`src/rtl/bus_pkg.sv`:
```
// bus_pkg: bus types shared by the master, slave and arbiter RTL
package bus_pkg;
  typedef enum logic [1:0] {no_slave, slave_1, slave_2, slave_3} slave_t;
  typedef enum logic [1:0] {IDLE, GRANT, RELEASE} arb_state_t;
  typedef logic [2:0] master_t;
endpackage

```
`src/rtl/master_arbiter_rr_picker.sv`:
```
// rr_picker: picks the first eligible master at or after ptr, wrapping around
module rr_picker #(
  parameter int N = 2
) (
  input  logic [N-1:0]         eligible,
  input  logic [$clog2(N)-1:0] ptr,
  output logic [N-1:0]         onehot,
  output logic [$clog2(N)-1:0] idx,
  output logic                 any
);
  always_comb begin
    onehot = '0;
    idx = '0;
    any = |eligible;
    for (int k = N - 1; k >= 0; k--)
      if (eligible[(int'(ptr) + k) % N]) idx = $clog2(N)'((int'(ptr) + k) % N);
    onehot[idx] = any;
  end
endmodule

```
`src/rtl/master_arbiter.sv`:
```
// master_arbiter: round-robin bus arbiter with turnaround cycle; ARB_TIMEOUT_EN bounds tenure to MAX_HOLD
module master_arbiter
  import bus_pkg::*;
#(
  parameter int MASTER_COUNT   = 2,
  parameter int SLAVE_ID_WIDTH = 2,
  parameter int MAX_HOLD       = 1024
) (
  input  logic                                         clk,
  input  logic                                         rstN,
  input  logic [MASTER_COUNT-1:0]                      req,
  input  logic [MASTER_COUNT-1:0][SLAVE_ID_WIDTH-1:0]  req_slave,
  output logic [MASTER_COUNT-1:0]                      grant,
  output logic [$clog2(MASTER_COUNT)-1:0]              grant_id,
  output logic [SLAVE_ID_WIDTH-1:0]                    slave_sel,
  output logic                                         bus_busy,
  output logic                                         timeout
);
  localparam int IW = $clog2(MASTER_COUNT);
  if (MASTER_COUNT < 2 || MASTER_COUNT > 8 || MAX_HOLD < 2) begin : g_bad_cfg
    $error("master_arbiter: unsupported MASTER_COUNT or MAX_HOLD");
  end
  arb_state_t state_q, state_d;
  logic [IW-1:0] ptr_q, ptr_d, gid_q, gid_d, pick_idx;
  logic [MASTER_COUNT-1:0] eligible, pick_oh, gnt_q, gnt_d;
  logic [SLAVE_ID_WIDTH-1:0] sel_q, sel_d;
  logic pick_any, expire;
  always_comb
    for (int i = 0; i < MASTER_COUNT; i++) eligible[i] = req[i] && |req_slave[i];
  rr_picker #(.N(MASTER_COUNT)) u_pick (
    .eligible(eligible),
    .ptr     (ptr_q),
    .onehot  (pick_oh),
    .idx     (pick_idx),
    .any     (pick_any)
  );
`ifdef ARB_TIMEOUT_EN
  localparam int HW = $clog2(MAX_HOLD);
  logic [HW-1:0] cnt_q;
  logic to_q;
  assign expire = cnt_q == HW'(MAX_HOLD - 1);
  always_ff @(posedge clk)
    if (!rstN) begin
      cnt_q <= '0;
      to_q <= 1'b0;
    end else begin
      cnt_q <= state_q == GRANT ? cnt_q + 1'b1 : '0;
      to_q <= state_q == GRANT && expire && req[gid_q];
    end
  assign timeout = to_q;
`else
  assign expire = 1'b0;
  assign timeout = 1'b0;
`endif
  always_ff @(posedge clk)
    if (!rstN) begin
      state_q <= IDLE;
      ptr_q <= '0;
      gid_q <= '0;
      gnt_q <= '0;
      sel_q <= '0;
    end else begin
      state_q <= state_d;
      ptr_q <= ptr_d;
      gid_q <= gid_d;
      gnt_q <= gnt_d;
      sel_q <= sel_d;
    end
  always_comb begin
    state_d = state_q;
    ptr_d = ptr_q;
    gid_d = gid_q;
    gnt_d = gnt_q;
    sel_d = sel_q;
    case (state_q)
      IDLE: if (pick_any) begin
        state_d = GRANT;
        gid_d = pick_idx;
        gnt_d = pick_oh;
        sel_d = req_slave[pick_idx];
      end
      GRANT: if (!req[gid_q] || expire) begin
        state_d = RELEASE;
        ptr_d = gid_q == IW'(MASTER_COUNT - 1) ? '0 : gid_q + 1'b1;
      end
      default: state_d = IDLE;
    endcase
  end
  assign bus_busy = state_q == GRANT;
  assign grant = bus_busy ? gnt_q : '0;
  assign grant_id = bus_busy ? gid_q : '0;
  assign slave_sel = bus_busy ? sel_q : '0;
endmodule

```
`config.mk`:
```
export PLATFORM = ihp-sg13g2
export DESIGN_NAME = master_arbiter
export DESIGN_NICKNAME = d
export VERILOG_FILES = /design/src/rtl/bus_pkg.sv /design/src/rtl/master_arbiter_rr_picker.sv /design/src/rtl/master_arbiter.sv
export SDC_FILE = /design/constraint.sdc
export NUM_CORES = 1
export LEC_CHECK = 0
export ABC_AREA = 1
export BUFFER_PORTS_ARGS = -buffer_cell sg13g2_buf_2
export CAP_MARGIN = 10
export CELL_PAD_IN_SITES_DETAIL_PLACEMENT = 1
export CELL_PAD_IN_SITES_GLOBAL_PLACEMENT = 1
export CORE_AREA = 18 18 81 84
export DETAILED_ROUTE_END_ITERATION = 12
export DIE_AREA = 0 0 99 102
export HOLD_SLACK_MARGIN = 0.12
export PLACE_DENSITY = 0.55
export SLEW_MARGIN = 20
export SYNTH_ARGS = -nofsm -noshare
export SYNTH_HDL_FRONTEND = slang
export SYNTH_SLANG_ARGS = --single-unit
```
`constraint.sdc`:
```
create_clock -name clk -period 0.8 [get_ports clk]
set_clock_uncertainty 0.15 [all_clocks]
set_input_delay 0.08 -clock clk [delete_from_list [all_inputs] [get_ports clk]]
set_output_delay 0.08 -clock clk [all_outputs]
set_load 0.03 [all_outputs]
```
==> results of run 1 <==
metal layers:
metal | GRT usage (%) | wire length, µm | vias to the layer above
Metal5 | 0 | 0 | -
Metal4 | 0 | 3 | 0
Metal3 | 4.757 | 808 | 2
Metal2 | 6.488 | 856 | 183
Metal1 | - | - | 251
power by group:
| part | internal [mW] | total (mW) | switching (mW) |
|---|---|---|---|
| Sequential | 0.515 | 0.527 | 0.0119 |
| Clock | 0.0777 | 0.157 | 0.0795 |
| Combinational | 0.116 | 0.222 | 0.106 |
final cells by class:
class                           count  area share [%]
Tie cell                            8           4.812
Sequential cell                     7           28.57
Clock inverter                      1          0.4511
Clock buffer                        3           2.256
Timing Repair Buffer               31           27.97
Inverter                            7           3.459
Multi-Input combinational cell     40           32.48
synthesized netlist by cell type:
library cell	number
tielo	1
nor2_2	2
nor2b_2	5
inv_1	7
tiehi	1
buf_1	2
dfrbpq_1	7
nand2b_1	1
nor2_1	7
nand3_1	4
o21ai_1	4
a21oi_1	3
nand2_1	9
nor2b_1	4
nand2_2	1
worst reg2reg max path, stage by stage (launching register included):
cell and delay (ns):
dfrbpq_1 0.18, buf_2 0.07, nor2_2 0.06, buf_2 0.10, buf_8 0.07, nand2b_1 0.09
buf_1 0.09, nor2_2 0.04
repair_timing:
action / CTS / global route
gates resized for setup: 10 / 8
endpoints found under the setup margin: 13 / 13
pin swaps: 3 / 5
endpoints found under the hold margin: 7 / 1
setup buffers: 3 / 0
registers in the layout, indices dropped and copies added, names as in the netlist:
name and flops:
gnt_q 2, sel_q 2, state_q 2, ptr_q 1
worst paths after layout:
path / start / to / slack (ns) / cells after the start
setup / recovery: state_q[1] / state_q[1] / -0.16 / 7
hold / removal: req_slave[0] / sel_q[0] / 0.11 / 6
setup reg to reg: state_q[1] / state_q[1] / -0.16 / 7
hold reg to reg: ptr_q / ptr_q / 0.16 / 2
metrics by stage:
step	setup WS (ns)	hold WS (ns)	utilization, %	instance area, µm²	cells
4_1_cts	-0.1651	0.1032	28.91	1159	97
5_1_grt	-0.2282	0.1191	30.09	1207	97
2_1_floorplan	-0.1743	0.01736	-	845.5	64
6_report	-0.1628	0.1083	30.09	1207	97
3_3_place_gp	-0.1109	0.1181	25.79	1034	89
3_5_place_dp	-0.1209	0.1198	25.79	1034	89
layout by cell type (no fill, tap or decap):
| master | Yosys | routed |
|---|---|---|
| nor2_1 | 7 | 3 |
| a21oi_1 | 3 | 2 |
| buf_8 | 0 | 5 |
| tiehi | 1 | 7 |
| dfrbpq_1 | 7 | 6 |
| inv_2 | 0 | 2 |
| nand2b_1 | 1 | 1 |
| nand3_1 | 4 | 4 |
| nor2b_2 | 5 | 6 |
| a21oi_2 | 0 | 1 |
| nand2_2 | 1 | 4 |
| nor2b_1 | 4 | 3 |
| nor2_2 | 2 | 6 |
| buf_2 | 0 | 15 |
| inv_1 | 7 | 6 |
| nand2_1 | 9 | 6 |
| dlygate4sd3_1 | 0 | 1 |
| buf_1 | 2 | 13 |
| o21ai_1 | 4 | 4 |
| tielo | 1 | 1 |
| dfrbpq_2 | 0 | 1 |
cell families (layout without fill, tap and decap cells):
family                 Yosys count  after routing
DFF                              7              7
other                            2              8
AOI/OAI and AO/OA                7              7
buffers and inverters            9             42
and+or+nand+nor                 33             33
==> flow_summary.ini, run 1 <==
[flow_run]
cap_violations = 0

[critical_path]
worst-path-buf-inv = 4
path_cells = buf_2 > nor2_2 > buf_2 > buf_8 > nand2b_1 > buf_1 > nor2_2
cp-end-kind = register
cp_data_arrival_time_ns = 0.85
cp-start-kind = register
critPathKind = reg2reg
cp.required_ns = 0.69
crit_fanout = 3
max_stage_delay_ns = 0.18
cp_slowest_cell = dfrbpq_1
cp_top_family = buffers and inverters

[synth]
synth_compound_area_share_pct = 8.274
synth_largest_area_cell = dfrbpq_1
synth_comb_area_leader = simple AND/OR/NAND/NOR gates
synth_xor_area_share_pct = 0
ys_seq_elements = 7
synthMuxAreaShare_pct = 0
synth_cells = 58
ys_types = 15
post-synth-top-area-fraction_pct = 44.68
synth_area_per_cell_um2 = 13.23
synth_seq_area_share_pct = 44.68
synth_simple_gate_area_share_pct = 38.30
netlist_top_cells_area = dfrbpq_1, nand2_1, nor2b_2
yosys_warnings = 1
synth_area_um2 = 767.5

[die]
rows = 17
io_pins = 15
dieHeight_um = 102
die-area_mm2 = 0.01010
start_util_pct = 19.14
coreArea_mm2 = 0.004010
fp.dieW_um = 99
taps = 0

[power]
leakagePower_nw = 171.1
power_mw = 0.9060
powerDensity_mw_per_mm2 = 750.9
irDropWorstVdd_mv = 2.309

[grt]
grt_pass1_wl_um = 2966
grt_max_degree = 7
overflow = 0
globalRouteTotalUtil_pct = 2.774
grt_pass1_vias = 535
antenna_found_initial = 0

[clock_tree]
cts_max_level = 1
path_clk_slew_ns = 0.05
cts-root-buf = buf_2
clock_latency_ns = 0.15
cts_sinks = 7
cts_buffers = 3
clockBufferDepth = 2
cts_tree = done
holdBufCountCts = 1

[routing]
drt-pass1-iter-count = 3
dr.first_iter.drc_count = 18
drc = 0
avgRoutedWirePerCell_um = 17.19
postRouteWirelength_um = 1667
vias = 436
postRouteAntennaNets = 0
detail_route.vias_per_cell = 4.495

[sta]
finalHoldViolCount = 0
finalCritPeriodShare_pct = 120.3
tns_ns = -1.704
fin_ws_ns = -0.1628
fin_crit_ns = 0.9628
slew_viol_final = 0
relSlewSlack_pct = 94.34
rsz0062_at_grt = true
setup_viol = 13
fmax_ghz = 1.039
drv_fanout = 0
tightest_slew_ns = 0.1419

[placement]
numPortBuffers = 13
dp_hpwl_um = 1389
gp_congestion = 0.5088

[layout]
area_growth_pct = 57.21
multi_input_area_um2 = 391.9
num-nets-final = 106
drive_gt1_share_pct = 41.24
fillers = 317
seqCellArea_um2 = 344.7
diodes = 0

[worst_hold_path]
min_path_type = in2reg

[status]
status = finished, violations left
violations = setup timing
Power figures use the tool's default switching activity.
==> inputs of run 2 (changes only) <==
--- a/config.mk
+++ b/config.mk
@@ -5,7 +5,6 @@
 export SDC_FILE = /design/constraint.sdc
 export NUM_CORES = 1
 export LEC_CHECK = 0
-export ABC_AREA = 1
 export BUFFER_PORTS_ARGS = -buffer_cell sg13g2_buf_2
 export CAP_MARGIN = 10
 export CELL_PAD_IN_SITES_DETAIL_PLACEMENT = 1
@@ -14,7 +13,8 @@
 export DETAILED_ROUTE_END_ITERATION = 12
 export DIE_AREA = 0 0 99 102
 export HOLD_SLACK_MARGIN = 0.12
-export PLACE_DENSITY = 0.55
+export PLACE_DENSITY = 0.53
+export SETUP_SLACK_MARGIN = 0.5
 export SLEW_MARGIN = 20
 export SYNTH_ARGS = -nofsm -noshare
 export SYNTH_HDL_FRONTEND = slang
==> flow_summary.ini, run 2 <==
[sta]
finalCritPeriodShare_pct = 118.4
rsz0062_at_grt = true
fin_crit_ns = 0.9471
setup_viol = 13
tightest_slew_ns = 0.1716
tns_ns = -1.488
fmax_ghz = 1.056
relSlewSlack_pct = 93.15
drv_fanout = 0
fin_hold_ws_ns = -0.02635
fin_ws_ns = -0.1471
slew_viol_final = 0
finalHoldViolCount = 4

[synth]
synth_flop_cell = dfrbpq_1
synth.most_common_cell = o21ai_1
synth_area_per_cell_um2 = 14.66
synth_area_um2 = 733.0
synth_seq_area_share_pct = 46.78
synth_cells = 50
netlist_top_cells_area = dfrbpq_1, o21ai_1, and2_1
synth_largest_area_cell = dfrbpq_1
yosys_warnings = 1
ys_seq_elements = 7
post-synth-top-area-fraction_pct = 46.78
ys_types = 17
synth_common_cells = o21ai_1, dfrbpq_1, inv_1

[die]
coreArea_mm2 = 0.004010
taps = 0
fp.dieW_um = 99
io_pins = 15
rows = 17
dieHeight_um = 102
start_util_pct = 18.28
die-area_mm2 = 0.01010

[worst_hold_path]
min_path_type = in2reg

[routing]
wl_metal2_um = 990
postRouteAntennaNets = 0
dr.first_iter.drc_count = 22
metal4_length_um = 0
detail_route.vias_per_cell = 4.443
avgRoutedWirePerCell_um = 18.52
drc = 0
metal3_wirelength_um = 640
drt-pass1-iter-count = 2
vias = 391
postRouteWirelength_um = 1630

[placement]
gp_congestion = 0.4517
pre_cts_slack_ns = -0.1268
numPortBuffers = 13
dp_hpwl_um = 1312

[clock_tree]
path_clk_slew_ns = 0.05
cts_sinks = 7
cts_tree = done
cts-root-buf = buf_2
cts_max_level = 1
clock_latency_ns = 0.15
clockBufferDepth = 2
cts_buffers = 3

[critical_path]
cp.required_ns = 0.57
critPathKind = reg2out
cp_top_family = simple AND/OR/NAND/NOR gates
cp-end-kind = output port
path_cells = nand2b_2 > inv_4 > and2_2 > buf_8
cp-start-kind = register
crit_fanout = 7
max_stage_delay_ns = 0.18
cp_data_arrival_time_ns = 0.72
worst-path-buf-inv = 2
cp_slowest_cell = dfrbpq_1

[power]
powerDensity_mw_per_mm2 = 786.5
leakagePower_nw = 176.7
irDropWorstVdd_mv = 3.836

[layout]
layout_common_cells = buf_1, buf_2, o21ai_1, inv_1, tiehi
area_growth_pct = 60.15
num-nets-final = 97
mostFrequentLayoutCell = buf_1
drive_gt1_share_pct = 38.64
reg_top3 = gnt_q x2, sel_q x2, state_q x2
diodes = 0

[flow_run]
cap_violations = 0

[grt]
grt_pass1_vias = 413
grt_pass1_wl_um = 2505
antenna_found_initial = 0
grt_max_degree = 8
globalRouteTotalUtil_pct = 2.368
overflow = 0

[status]
status = finished, violations left
violations = hold timing, setup timing
-- run 2: changes by cell type in the layout (fill, tap and decap cells not counted), sizes merged, moves of 4 or more --
cell,before,now
a21oi,3,7
and2,0,5
nand2,10,1
nand3,4,0
nor2,9,1
nor2b,9,2
o21ai,4,8
-- run 2: area by class of cell --
class                   instances  area [µm²]
flip-flops and latches          7       346.6
clock inverters                 1       5.443
clock buffers                   3       27.22
multi-input cells              32       361.1
repair buffers                 30       332.0
inverters                       7       43.55
fillers                       303        2836
tie cells                       8       58.06
-- run 2: repair_timing --
| action | in CTS | in global routing |
|---|---|---|
| resized for setup | 12 | 8 |
| setup buffers | 2 | 4 |
| endpoints found under the hold margin | 7 | 7 |
| pin swaps | 1 | 5 |
| setup endpoints to repair | 13 | 13 |
-- run 2: tightest hold or removal path, delay by kind of cell --
family / cells / cell delay [ns]
buffers and inverters: 1 / 0.09
AO/OA/AOI/OAI: 2 / 0.08
-- run 2: metrics by stage --
stage	area [µm²]	util [%]	hold slack, ns	total power, mW	cells
after floorplan	811.0	-	0.01653	0.6505	56
after global placement	978.0	24.39	0.1277	0.7156	78
after detailed placement	978.0	24.39	0.1320	0.7161	78
after CTS	1112	27.74	-0.02841	0.9120	84
after global routing	1174	29.28	-0.02749	0.9801	88
final	1174	29.28	-0.02635	0.9233	88
-- run 2: final timing paths --
check / startpoint / to / slack, ns / depth (start not counted)
max: state_q[1] / grant_id / -0.15 / 4
min: rstN / sel_q[0] / -0.03 / 3
max reg2reg: state_q[1] / ptr_q / -0.14 / 6
min reg2reg: sel_q[0] / sel_q[0] / 0.17 / 2
-- run 2: routing by layer --
| metal | track usage [%] | vias to the layer above | part of all wire, % |
|---|---|---|---|
| Metal4 | 0 | 0 | 0 |
| Metal5 | 0 | - | 0 |
| Metal2 | 6.112 | 158 | 61 |
| Metal3 | 3.605 | 0 | 39 |
| Metal1 | - | 233 | - |
-- run 2: report_power, final --
part	internal (mW)	switching, mW
sequential	0.523	0.0132
clock	0.0778	0.0824
combinational	0.116	0.111
-- run 2: cell families (layout without fill, tap and decap cells) --
kind of cell    after synthesis  count (layout)  synth area share (%)
flops                         7               7                 46.78
buf+inv                       9              41                 7.426
compound gates               15              15                 20.79
other cells                   2               8                 1.980
mux                           2               2                 4.950
simple gates                 15              15                 18.07
==> inputs of run 3 (changes only) <==
--- a/config.mk
+++ b/config.mk
@@ -13,6 +13,7 @@
 export DETAILED_ROUTE_END_ITERATION = 12
 export DIE_AREA = 0 0 99 102
 export HOLD_SLACK_MARGIN = 0.12
+export MAX_ROUTING_LAYER = Metal4
 export PLACE_DENSITY = 0.53
 export SETUP_SLACK_MARGIN = 0.5
 export SLEW_MARGIN = 20
==> flow_summary.ini, run 3 (synthesis gave the netlist of run 2 again) <==
[die]
io_pins = 15
coreArea_mm2 = 0.004010
start_util_pct = 18.28
die-area_mm2 = 0.01010
dieHeight_um = 102
fp.dieW_um = 99
rows = 17
taps = 0

[grt]
grt_max_degree = 8
antenna_found_initial = 0
grt_pass1_vias = 418
overflow = 0
globalRouteTotalUtil_pct = 3.269
grt_pass1_wl_um = 2505

[sta]
setup_viol = 13
drv_fanout = 0
finalHoldViolCount = 4
finalCritPeriodShare_pct = 118.4
fin_crit_ns = 0.9471
tightest_slew_ns = 0.1716
relSlewSlack_pct = 93.15
fin_ws_ns = -0.1471
slew_viol_final = 0
rsz0062_at_grt = true
fmax_ghz = 1.056
fin_hold_ws_ns = -0.02597

[placement]
dp_hpwl_um = 1312
pre_cts_slack_ns = -0.1268
numPortBuffers = 13
placed_cells = 78
gp_congestion = 0.5542

[worst_hold_path]
hold-path-cell-count = 3
min_path_type = in2reg

[layout]
diodes = 0
fin_cells = 88
final_core_util_pct = 29.28
reg_top3 = gnt_q x2, sel_q x2, state_q x2
drive_gt1_share_pct = 38.64
mostFrequentLayoutCell = buf_1
area_growth_pct = 60.15
num-nets-final = 97
layout_common_cells = buf_1, buf_2, o21ai_1, inv_1, tiehi

[routing]
postRouteAntennaNets = 0
postRouteWirelength_um = 1631
drt-pass1-iter-count = 2
vias = 390
detail_route.vias_per_cell = 4.432
avgRoutedWirePerCell_um = 18.53
dr.first_iter.drc_count = 21
drc = 0

[power]
leakagePower_nw = 176.7
comb_power_share_pct = 24.5
p_sw_share_pct = 22.32
p_switching_mw = 0.2060
power_frac_seq_pct = 58.1
powerDensity_mw_per_mm2 = 786.0
irDropWorstVdd_mv = 3.837
clkPwrFrac_pct = 17.3
power_mw = 0.9227
power_report.internal_total_mw = 0.7166

[critical_path]
cp-start-kind = register
crit_fanout = 7
reg2reg_depth = 6
cp-end-kind = output port
path_cells = nand2b_2 > inv_4 > and2_2 > buf_8
critPathKind = reg2out
cp.required_ns = 0.57
cp_slowest_cell = dfrbpq_1
cp_data_arrival_time_ns = 0.72
max_stage_delay_ns = 0.18

[clock_tree]
clockBufferDepth = 2
path_clk_slew_ns = 0.05
cts_sinks = 7
cts_max_level = 1
cts_buffers = 3
cts-root-buf = buf_2
cts_tree = done
clock_latency_ns = 0.15

[flow_run]
cap_violations = 0

[status]
status = finished, violations left
violations = hold timing, setup timing
[run 3: cell counts in the layout (fill, tap and decap cells not counted)]
Identical to the previous run, type by type.
[run 3: worst paths after layout]
check | end | from | slack [ns]
hold reg to reg | sel_q[0] | sel_q[0] | 0.17
hold / removal | sel_q[0] | rstN | -0.03
setup reg to reg | ptr_q | state_q[1] | -0.14
setup / recovery | grant_id | state_q[1] | -0.15
[run 3: repair_timing]
item / 4_1_cts / 5_1_grt
endpoints found under the hold margin: 7 / 7
pin swaps: 1 / 5
endpoints found under the setup margin: 13 / 13
setup buffers: 2 / 4
resized for setup: 12 / 8
[run 3: power groups by stage]
stage | clock network (mW) | logic (mW) | registers, mW
after floorplan | 0 | 0.112 | 0.539
after global routing | 0.192 | 0.250 | 0.538
after detailed placement | 0 | 0.175 | 0.541
after global placement | 0 | 0.174 | 0.542
final | 0.160 | 0.226 | 0.536
after CTS | 0.171 | 0.207 | 0.534
[run 3: critical path: cells and delay by family (launching register included)]
kind | cells | cell delay [ns]
AND/OR/NAND/NOR | 2 | 0.25
buffers and inverters | 2 | 0.14
flip-flops | 1 | 0.18
[run 3: final cells by class]
| type | count | area, µm² |
|---|---|---|
| fill | 303 | 2836 |
| multi-input combinational | 32 | 361.1 |
| sequential | 7 | 346.6 |
| timing repair buffer | 30 | 332.0 |
| tie | 8 | 58.06 |
| inverter | 7 | 43.55 |
| clock buffer | 3 | 27.22 |
| clock inverter | 1 | 5.443 |
[run 3: stage by stage]
step	TNS [ns]	cell area, µm²	hold WS, ns
after detailed placement	-0.8210	978.0	0.1320
after CTS	-1.633	1112	-0.02841
final	-1.483	1174	-0.02597
after floorplan	-0.1716	811.0	0.01653
after global routing	-2.283	1174	-0.02749
after global placement	-0.8113	978.0	0.1277
[run 3: routing by layer]
layer   up-vias  track usage [%]  routed length, µm
Metal3        0            3.605                639
Metal4        0                0                  0
Metal1      233                -                  -
Metal5        -                -                  0
Metal2      157            6.112                991
